**src/rtl/vjtag_gpio_regs_pkg.sv**
```systemverilog
// Shared register map, edge-mode encoding and per-channel command payload
// for the vjtag_host GPIO register slave.
package vjtag_gpio_pkg;

    localparam int unsigned CH_STRIDE = 8;
    localparam int unsigned REG_AW    = 3;

    localparam logic [REG_AW-1:0] REG_IN   = 3'd0;
    localparam logic [REG_AW-1:0] REG_OUT  = 3'd1;
    localparam logic [REG_AW-1:0] REG_SET  = 3'd2;
    localparam logic [REG_AW-1:0] REG_CLR  = 3'd3;
    localparam logic [REG_AW-1:0] REG_TGL  = 3'd4;
    localparam logic [REG_AW-1:0] REG_EDGE = 3'd5;
    localparam logic [REG_AW-1:0] REG_MASK = 3'd6;
    localparam logic [REG_AW-1:0] REG_MODE = 3'd7;

    typedef enum logic [1:0] {
        MODE_RISE = 2'd0,
        MODE_FALL = 2'd1,
        MODE_BOTH = 2'd2,
        MODE_NONE = 2'd3
    } mode_e;

    // Decoded per-channel access: write enable plus register select.
    typedef struct packed {
        logic              en;
        logic [REG_AW-1:0] sel;
    } ch_cmd_t;

    function automatic logic edge_hit(input mode_e mode, input logic prev, input logic cur);
        logic hit;
        hit = 1'b0;
        case (mode)
            MODE_RISE: hit = cur & ~prev;
            MODE_FALL: hit = prev & ~cur;
            MODE_BOTH: hit = prev ^ cur;
            default:   hit = 1'b0;
        endcase
        return hit;
    endfunction

endpackage

```
**src/rtl/vjtag_gpio_regs_channel.sv**
```systemverilog
// One GPIO channel: input synchroniser, edge capture and the OUT/EDGE/MASK/MODE
// registers, with a combinational read mux and interrupt term for the top.
module gpio_channel
    import vjtag_gpio_pkg::*;
#(
    parameter int unsigned   DW          = 16,
    parameter int unsigned   SYNC_STAGES = 2,
    parameter logic [DW-1:0] OUT_RESET   = '1
) (
    input  logic          clk,
    input  logic          rst_n,
    input  logic          soft_rst_n,
    input  logic          arm,
    input  ch_cmd_t       cmd,
    input  logic [DW-1:0] wdata,
    input  logic [DW-1:0] gpio_in,
    output logic [DW-1:0] gpio_out,
    output logic [DW-1:0] rd_data_c,
    output logic          irq_term_c
);

    logic [DW-1:0] sync_q [SYNC_STAGES];
    logic [DW-1:0] in_w;
    logic [DW-1:0] prev_q;
    logic [DW-1:0] edge_q;
    logic [DW-1:0] mask_q;
    mode_e         mode_q;

    logic [DW-1:0] hit_c;
    logic [DW-1:0] clr_c;
    logic [DW-1:0] out_d;
    logic [DW-1:0] edge_d;
    logic [DW-1:0] mask_d;
    mode_e         mode_d;

    assign in_w = sync_q[SYNC_STAGES-1];

    // Synchroniser chain and one-cycle-delayed copy of the synchronised input.
    always_ff @(posedge clk or negedge rst_n) begin
        if (!rst_n) begin
            for (int i = 0; i < SYNC_STAGES; i++) sync_q[i] <= '0;
            prev_q <= '0;
        end else if (!soft_rst_n) begin
            for (int i = 0; i < SYNC_STAGES; i++) sync_q[i] <= '0;
            prev_q <= '0;
        end else begin
            sync_q[0] <= gpio_in;
            for (int i = 1; i < SYNC_STAGES; i++) sync_q[i] <= sync_q[i-1];
            prev_q <= in_w;
        end
    end

    // Edge detection is suppressed until the top says the pipeline is filled.
    always_comb begin
        hit_c = '0;
        for (int b = 0; b < DW; b++) hit_c[b] = edge_hit(mode_q, prev_q[b], in_w[b]);
        if (!arm) hit_c = '0;
    end

    always_comb begin
        out_d  = gpio_out;
        mask_d = mask_q;
        mode_d = mode_q;
        clr_c  = '0;
        if (cmd.en) begin
            case (cmd.sel)
                REG_OUT:  out_d  = wdata;
                REG_SET:  out_d  = gpio_out | wdata;
                REG_CLR:  out_d  = gpio_out & ~wdata;
                REG_TGL:  out_d  = gpio_out ^ wdata;
                REG_EDGE: clr_c  = wdata;
                REG_MASK: mask_d = wdata;
                REG_MODE: mode_d = mode_e'(wdata[1:0]);
                default:  ;
            endcase
        end
        // A fresh edge wins over a same-cycle W1C on the same bit.
        edge_d = (edge_q & ~clr_c) | hit_c;
    end

    always_ff @(posedge clk or negedge rst_n) begin
        if (!rst_n) begin
            gpio_out <= OUT_RESET;
            edge_q   <= '0;
            mask_q   <= '0;
            mode_q   <= MODE_RISE;
        end else if (!soft_rst_n) begin
            gpio_out <= OUT_RESET;
            edge_q   <= '0;
            mask_q   <= '0;
            mode_q   <= MODE_RISE;
        end else begin
            gpio_out <= out_d;
            edge_q   <= edge_d;
            mask_q   <= mask_d;
            mode_q   <= mode_d;
        end
    end

    always_comb begin
        rd_data_c = '0;
        case (cmd.sel)
            REG_IN:   rd_data_c = in_w;
            REG_OUT:  rd_data_c = gpio_out;
            REG_EDGE: rd_data_c = edge_q;
            REG_MASK: rd_data_c = mask_q;
            REG_MODE: rd_data_c = DW'(mode_q);
            default:  rd_data_c = '0;
        endcase
    end

    assign irq_term_c = |(edge_q & mask_q);

endmodule

```
**src/rtl/vjtag_gpio_regs.sv**
```systemverilog
// Multi-channel GPIO register slave on the vjtag_host simple bus: address
// decode, registered read path, edge-capture arming and the interrupt OR.
module vjtag_gpio_regs
    import vjtag_gpio_pkg::*;
#(
    parameter int unsigned   AW          = 16,
    parameter int unsigned   DW          = 16,
    parameter int unsigned   NCH         = 2,
    parameter int unsigned   BASE        = 0,
    parameter int unsigned   SYNC_STAGES = 2,
    parameter logic [DW-1:0] OUT_RESET   = '1
) (
    input  logic              clk,
    input  logic              rst_n,
    input  logic              soft_rst_n,
    input  logic [AW-1:0]     address,
    input  logic              wvalid,
    input  logic [DW-1:0]     wdata,
    output logic              wready,
    input  logic              rvalid,
    output logic              rready,
    output logic              rrvalid,
    output logic [DW-1:0]     rdata,
    input  logic [NCH*DW-1:0] gpio_in,
    output logic [NCH*DW-1:0] gpio_out,
    output logic              irq
);

    localparam int unsigned NREG    = NCH * CH_STRIDE;
    localparam int unsigned CW      = AW - REG_AW;
    localparam int unsigned ARM_CNT = SYNC_STAGES + 1;
    localparam int unsigned ACW     = $clog2(ARM_CNT + 1);

    logic [AW-1:0]     off_c;
    logic              in_range_c;
    logic              id_hit_c;
    logic [CW-1:0]     ch_c;
    logic [REG_AW-1:0] sel_c;
    logic [DW-1:0]     rd_data_c;
    logic [ACW-1:0]    arm_cnt;
    logic              arm_c;

    ch_cmd_t       ch_cmd [NCH];
    logic [DW-1:0] ch_rd  [NCH];
    logic [NCH-1:0] ch_irq;

    assign wready = 1'b1;
    assign rready = 1'b1;

    // Offsets below BASE wrap to large values and therefore decode as unmapped.
    assign off_c      = address - AW'(BASE);
    assign in_range_c = off_c < AW'(NREG);
    assign id_hit_c   = off_c == AW'(NREG);
    assign ch_c       = off_c[AW-1:REG_AW];
    assign sel_c      = off_c[REG_AW-1:0];

    for (genvar c = 0; c < NCH; c++) begin : g_ch
        localparam logic [CW-1:0] CH_IDX = CW'(c);

        assign ch_cmd[c] = '{en:  wvalid && soft_rst_n && in_range_c && (ch_c == CH_IDX),
                             sel: sel_c};

        gpio_channel #(
            .DW          (DW),
            .SYNC_STAGES (SYNC_STAGES),
            .OUT_RESET   (OUT_RESET)
        ) u_ch (
            .clk        (clk),
            .rst_n      (rst_n),
            .soft_rst_n (soft_rst_n),
            .arm        (arm_c),
            .cmd        (ch_cmd[c]),
            .wdata      (wdata),
            .gpio_in    (gpio_in[c*DW +: DW]),
            .gpio_out   (gpio_out[c*DW +: DW]),
            .rd_data_c  (ch_rd[c]),
            .irq_term_c (ch_irq[c])
        );
    end

    always_comb begin
        rd_data_c = '0;
        if (id_hit_c) rd_data_c = DW'(NCH);
        for (int c = 0; c < NCH; c++) begin
            if (in_range_c && (ch_c == CW'(c))) rd_data_c = ch_rd[c];
        end
    end

    // Edge capture stays off until the synchroniser and prev stage hold real input.
    always_ff @(posedge clk or negedge rst_n) begin
        if (!rst_n) begin
            arm_cnt <= '0;
        end else if (!soft_rst_n) begin
            arm_cnt <= '0;
        end else if (arm_cnt != ACW'(ARM_CNT)) begin
            arm_cnt <= arm_cnt + ACW'(1);
        end
    end

    assign arm_c = arm_cnt == ACW'(ARM_CNT);

    always_ff @(posedge clk or negedge rst_n) begin
        if (!rst_n) begin
            rrvalid <= 1'b0;
            rdata   <= '0;
            irq     <= 1'b0;
        end else if (!soft_rst_n) begin
            rrvalid <= 1'b0;
            rdata   <= '0;
            irq     <= 1'b0;
        end else begin
            rrvalid <= rvalid;
            if (rvalid) rdata <= rd_data_c;
            irq <= |ch_irq;
        end
    end

endmodule

```
**config.mk**
```make
export PLATFORM = asap7
export DESIGN_NAME = vjtag_gpio_regs
export DESIGN_NICKNAME = d
export VERILOG_FILES = /design/src/rtl/vjtag_gpio_regs_pkg.sv /design/src/rtl/vjtag_gpio_regs_channel.sv /design/src/rtl/vjtag_gpio_regs.sv
export SDC_FILE = /design/constraint.sdc
export NUM_CORES = 1
export LEC_CHECK = 0
export BUFFER_PORTS_ARGS = -buffer_cell BUFx2_ASAP7_75t_R
export CORE_MARGIN = 1.2
export CORE_UTILIZATION = 30
export CORNER = WC
export CTS_CLUSTER_SIZE = 8
export DETAILED_ROUTE_END_ITERATION = 16
export GPL_ROUTABILITY_DRIVEN = 0
export PLACE_DENSITY = 0.51
export RECOVER_POWER = 100
export SETUP_SLACK_MARGIN = 10.0
export SLEW_MARGIN = 15
export SYNTH_ARGS = -nofsm -noshare
export SYNTH_HDL_FRONTEND = slang
export SYNTH_HIERARCHICAL = 1
export SYNTH_MINIMUM_KEEP_SIZE = 0
export SYNTH_SLANG_ARGS = --single-unit
```
**constraint.sdc**
```tcl
# times in ps, capacitances in fF
create_clock -name clk -period 1040 [get_ports clk]
set_input_delay 0 -clock clk [delete_from_list [all_inputs] [get_ports clk]]
set_output_delay 0 -clock clk [all_outputs]
set_load 2 [all_outputs]
```
==> results of run 1 <==
==> registers in the layout (all words and copies together) (netlist names) <==
register and flops:
g_ch.u_ch/in_w 32, rrvalid 1, g_ch.u_ch/prev_q 32, irq 1
g_ch.u_ch/sync_q 32, rdata 16, arm_cnt 2, g_ch.u_ch/edge_q 32
g_ch.u_ch/mask_q 32, g_ch.u_ch/gpio_out 32, g_ch.u_ch/mode_q 4
==> final timing paths <==
check                      slack [ps]                  endpoint  depth (start not counted)               startpoint
hold / removal                      3   g_ch[1].u_ch/mask_q[15]                          5                wdata[15]
min in group asynchronous          38   g_ch[1].u_ch/prev_q[14]                          6                    rst_n
setup reg to reg                  508                  rdata[1]                         12   g_ch[0].u_ch/mode_q[1]
hold reg to reg                    64      g_ch[1].u_ch/in_w[0]                          1  g_ch[1].u_ch/sync_q[16]
max in group asynchronous         665  g_ch[0].u_ch/gpio_out[1]                          7                    rst_n
setup / recovery                  501    g_ch[1].u_ch/mask_q[3]                         10              address[15]
==> cell families after synthesis <==
kind of cell           count (synthesis)  share of synthesized area (%)
AO/OA/AOI/OAI                        385                           27.7
XOR/XNOR                               6                          0.565
buffers and inverters                252                           8.98
flip-flops                           216                           48.1
other                                  3                         0.0770
AND/OR/NAND/NOR                      272                           14.6
==> cell type report <==
class	count	area share (%)
flip-flops and latches	216	38.1
multi-input cells	663	33.9
repair buffers	392	13.3
tie cells	218	4.44
clock buffers	31	4.43
inverters	165	3.40
well taps	174	2.36
==> power by group <==
part	switching (uW)	internal [uW]	total [uW]
logic	30.4	23.6	55.7
registers	2.44	127	130
clock network	80.8	153	233
total	114	303	419
==> Yosys cell counts (7+ instances only) <==
cell,count
AND2x2,70
AND3x1,91
AO21x1,32
AO221x1,48
AO221x2,24
AO22x1,18
AO22x2,10
AOI21x1,34
BUFx2,52
BUFx3,19
BUFx6f,13
DFFASRHQNx1,216
INVx1,160
NAND2x1,21
NOR2x1,39
OA211x2,38
OA21x2,95
OA22x2,18
OAI21x1,29
OAI22x1,33
OR3x1,13
OR4x1,7
==> worst reg2reg max path: cells and delay by family, from the launching register on <==
family	cells	stage delay, ps
DFF	1	103
buffers and inverters	4	121
and+or+nand+nor	3	119
AOI/OAI and AO/OA	5	159
==> through the flow <==
stage / total power [uW] / utilization [%]
after floorplan: 163 / -
after global placement: 176 / 33.5
after detailed placement: 176 / 33.5
after CTS: 423 / 38.5
after global routing: 434 / 38.5
final: 419 / 38.5
==> what timing repair did <==
item	in CTS	in global routing
hold buffers	256	3
setup endpoints to repair	0	0
hold endpoints to repair	227	6
==> metal layers <==
metal  vias to the layer above  track usage, %  share of wire [%]
M7                           -           0.233               0.33
M6                           2          0.0267              0.021
M5                           3            1.93                3.0
M4                         124            1.77                7.3
M3                         691            16.6                 49
M2                        7732            19.0                 40
M1                        4842               -                  -
==> impl_metrics.ini, run 1 <==
[cells_and_area]
layout_common_cells = 392 x BUFx2, 218 x TIEHIx1, 216 x DFFASRHQNx1, 160 x INVx1, 95 x OA21x2
layout_commonest_cell = BUFx2
layout.nets = 1755
instances_no_fill = 1859
n_fill_cell = 2794
stdcell_area_um2 = 215
antennaDiodeCount = 0
multi_input_area_um2 = 72.9
layout-drive-gt1-share_pct = 42.0
syn_to_final_growth_pct = 26.1
regArea_um2 = 81.9

[floorplanning]
core_um2 = 558
dieArea_um2 = 688
chipWidth_um = 26.2
die_y_um = 26.2
io_pins = 121
initial_core_util_pct = 30.5
rows = 87

[run_status]
outcome = complete, but fails checks
violations = max-slew violations

[clock_network]
clkLatencyLatePin_ps = 144
clk_path_buf_depth = 3
cts_setup_buffers = 0
cts_buffers = 30
htreeDepth = 1
cts_sinks = 216
clk_pin_slew_ps = 17
tritoncts = built
cts_root_buffer = BUFx8

[global_routing]
grt_pass1_wl_um = 7110
grt_start_max_net_pins = 78
grt_overflow_total = 0
first_global_vias = 12200
grtUsageTotal_pct = 8.11

[critical_path]
path_class = input port to flip-flop
crit_required_ps = 1136
end_kind = flip-flop
cp_common_cell = BUFx2
crit_chain = BUFx2, BUFx2, OR5x1, NOR3x1, AND4x1, INVx1, OR3x1, NOR2x1, AO22x1, BUFx2
critPathBufInv = 4
crit_arrival_ps = 635
cpPeakStageDelay_ps = 135
crit_family = simple AND/OR/NAND/NOR gates
slowest_stage = AND4x1
start_kind = input port
critPathMaxFanout = 19

[power]
power.leakage_uw = 2.28
peakVddDrop_mv = 0.822
p_per_area_nw_per_um2 = 1950

[sta]
worstMarginPinSlew_ps = 551
setup_violations = 0
setup_tns_ps = 0
worst_slack_ps = 501
hold_viol = 0
maxSlewViolCount = 221
rsz0062_at_grt = false
fin_crit_sh_pct = 51.8
min_period_ps = 539
clock.fmax_mhz = 1860
hold-worst-slack_ps = 3.22
slew_headroom_pct = -72.2
skew_ps = 17.7

[synth]
synth_top_area_share_pct = 48.1
synth_area_leaders = DFFASRHQNx1 48%, OA21x2 5.7%, AND3x1 4.7%
syn_inst = 1134
yosys.area.top_type = DFFASRHQNx1
netlist_area_um2 = 170
synth_seq_cells = 216
synthArstFlopShare_pct = 100
seq_area_frac_synth_pct = 48.1
ys_warn_count = 34
synth_area_per_cell_um2 = 0.150
ys_dominant_reg_cell = DFFASRHQNx1
yosysUniqueCellTypes = 46

[route]
firstDrtPassIters = 4
drc_errors = 0
vias = 13400
wl_um = 4790
ant_nets = 0
wl_m3_um = 2360
drt-initial-drc-count = 356
wl_m4_um = 348
wl_m2_um = 1920
via_per_inst = 7.20
routedWlPerCell_um = 2.58

[placed_design]
io_buffers = 118
place_area_um2 = 187
dp_cells = 1569
post-place-ws_ps = 456
hpwlAfterDp_um = 3280

[worst_hold_path]
hold_class = input port to flip-flop

[job]
cap_violations = 0
Note: power is estimated with default switching activity, not from simulation.
==> run 2, diff against run 1 <==
ABC_AREA = 1   (was unset)
PLACE_DENSITY = 0.52   (was 0.51)
clock period = 440 ps   (was 1040 ps; I/O delays follow)
==> run 2 against run 1 <==
The flow still finishes with violations (max-slew violations). Cell area increased by 16%. Synthesized cell count increased by 28%. Register-to-register slack got worse by 460 ps. Clock skew decreased by 0.55 ps. Core utilization about the same. Sequential share of layout area decreased by 5.2 points. First-iteration DRC count decreased by 55%.
==> impl_metrics.ini, run 2 <==
[power]
peakVddDrop_mv = 2.45
p_int_uw = 722
switching_power_uw = 291
power_frac_comb_pct = 15.2
p_sw_share_pct = 28.6
clkPwrFrac_pct = 54.4
pwr-share-seq_pct = 30.4
p_per_area_nw_per_um2 = 4080
power.leakage_uw = 2.68

[clock_network]
clk_pin_slew_ps = 16
cts_root_buffer = BUFx8
cts_sinks = 216
cts_setup_buffers = 0
htreeDepth = 1
clk_path_buf_depth = 3
clkLatencyLatePin_ps = 142
tritoncts = built
cts_buffers = 30
hold_buffers = 278

[cells_and_area]
stdcell_area_um2 = 249
layout_common_cells = 441 x BUFx2, 233 x INVx1, 218 x TIEHIx1, 216 x DFFASRHQNx1, 142 x OAI21x1
instances_no_fill = 2309
layout-drive-gt1-share_pct = 32.2
n_fill_cell = 3339
antennaDiodeCount = 0
syn_to_final_growth_pct = 27.0
layout.nets = 2143
layout_commonest_cell = BUFx2

[synth]
netlist_area_um2 = 196
ys_warn_count = 34
synth_seq_cells = 216
synth_comb_area_leader = simple AND/OR/NAND/NOR gates
yosys.area_share.simple_pct = 25.3
syn_inst = 1455
synthArstFlopShare_pct = 100
seq_area_frac_synth_pct = 41.8
yosysUniqueCellTypes = 34
synth_area_per_cell_um2 = 0.135
synth_top_area_share_pct = 41.8
synth-xor-area-share_pct = 0.327
synth_fa_ha_area_share_pct = 0
yosys.area.top_type = DFFASRHQNx1
ys_dominant_reg_cell = DFFASRHQNx1
yosysMostFrequentCell = INVx1
synth_compound_area_share_pct = 22.7
synth.top_cells.by_count = 234 x INVx1, 216 x DFFASRHQNx1, 142 x OAI21x1
synth_area_leaders = DFFASRHQNx1 42%, OAI21x1 8.5%, NOR2x1 6.2%

[critical_path]
end_kind = flip-flop
path_class = input port to flip-flop
cpPeakStageDelay_ps = 182
start_kind = input port
critPathMaxFanout = 43
crit_arrival_ps = 523
crit_chain = BUFx2, BUFx4, BUFx2, BUFx6f, INVx1, BUFx2, OAI22x1
crit_required_ps = 547
slowest_stage = BUFx2
cp_common_cell = BUFx2

[sta]
rsz0062_at_grt = false
worst_slack_ps = 24.0
skew_ps = 17.1
setup_violations = 0
hold_viol = 0
clock.fmax_mhz = 2400
maxSlewViolCount = 94
fin_crit_sh_pct = 94.5
slew_headroom_pct = -54.8
hold-worst-slack_ps = 3.67
setup_tns_ps = 0
min_period_ps = 416
worstMarginPinSlew_ps = 495

[route]
drt-initial-drc-count = 160
firstDrtPassIters = 4
vias = 14800
routedWlPerCell_um = 2.17
drc_errors = 0
wl_um = 5010
ant_nets = 0
via_per_inst = 6.43

[floorplanning]
initial_core_util_pct = 30.3
chipWidth_um = 28.0
io_pins = 121
core_um2 = 647
die_y_um = 28.0
dieArea_um2 = 782
rows = 94

[placed_design]
place_area_um2 = 220
io_buffers = 118
post-place-ws_ps = 9.07
hpwlAfterDp_um = 3640
dp_cells = 2000

[global_routing]
grt_start_max_net_pins = 55
grtUsageTotal_pct = 7.67
grt_overflow_total = 0
grt_pass1_wl_um = 7760
first_global_vias = 14200

[run_status]
violations = max-slew violations
outcome = complete, but fails checks

[job]
cap_violations = 0

[worst_hold_path]
hold_class = input port to flip-flop
==> run 2: path summary, 6_finish.rpt <==
check / from / endpoint / slack, ps / cells after the start
worst max-delay path: soft_rst_n / g_ch[0].u_ch/mask_q[11] / 24 / 7
worst min-delay path: wdata[15] / g_ch[1].u_ch/gpio_out[15] / 4 / 7
worst max register to register: g_ch[0].u_ch/gpio_out[1] / rdata[1] / 45 / 8
worst min register to register: g_ch[0].u_ch/sync_q[17] / g_ch[0].u_ch/in_w[1] / 70 / 1
max in group asynchronous: rst_n / g_ch[0].u_ch/gpio_out[1] / 45 / 7
min in group asynchronous: rst_n / g_ch[0].u_ch/edge_q[8] / 36 / 6
==> run 2: power groups by stage <==
stage	Sequential [uW]	Combinational [uW]	Clock, uW
after floorplan	313	90.0	0
after global placement	314	126	0
after detailed placement	314	127	0
after CTS	309	156	562
after global routing	309	164	580
final	309	154	552
==> run 2: layer usage <==
metal	routed length (um)	GRT usage [%]	share of wire, %	vias to the layer above
M5	114	1.38	2.3	0
M1	-	-	-	5648
M2	1990	17.7	40	8485
M6	0	0	0	0
M4	341	1.61	6.8	111
M3	2570	16.4	51	602
M7	0	0	0	-
==> run 2: cell type report <==
cell class                      instances  area (um2)  area share, %
Clock buffer                           31        9.51           3.82
Inverter                              249        11.2           4.50
Multi-Input combinational cell        896        94.9           38.1
Sequential cell                       216        81.9           32.9
Tap cell                              236        6.88           2.77
Tie cell                              218        9.54           3.83
Timing Repair Buffer                  463        35.0           14.1
==> run 2: through the flow <==
stage          util (%)  total power, uW
2_1_floorplan         -              403
5_1_grt            38.5             1050
4_1_cts            38.6             1030
3_3_place_gp       34.0              440
6_report           38.5             1020
3_5_place_dp       34.0              441
==> run 2: cells by family (layout without fill, tap and decap cells) <==
family	count (synthesis)	count (layout)
XOR/XNOR	4	4
AO/OA/AOI/OAI	372	372
buffers and inverters	340	743
flip-flops	216	216
AND/OR/NAND/NOR	520	520
other	3	218
==> run 2: critical path: cells and delay by family <==
kind | cells | cell delay (ps)
AOI/OAI and AO/OA | 1 | 63
buffers and inverters | 6 | 409
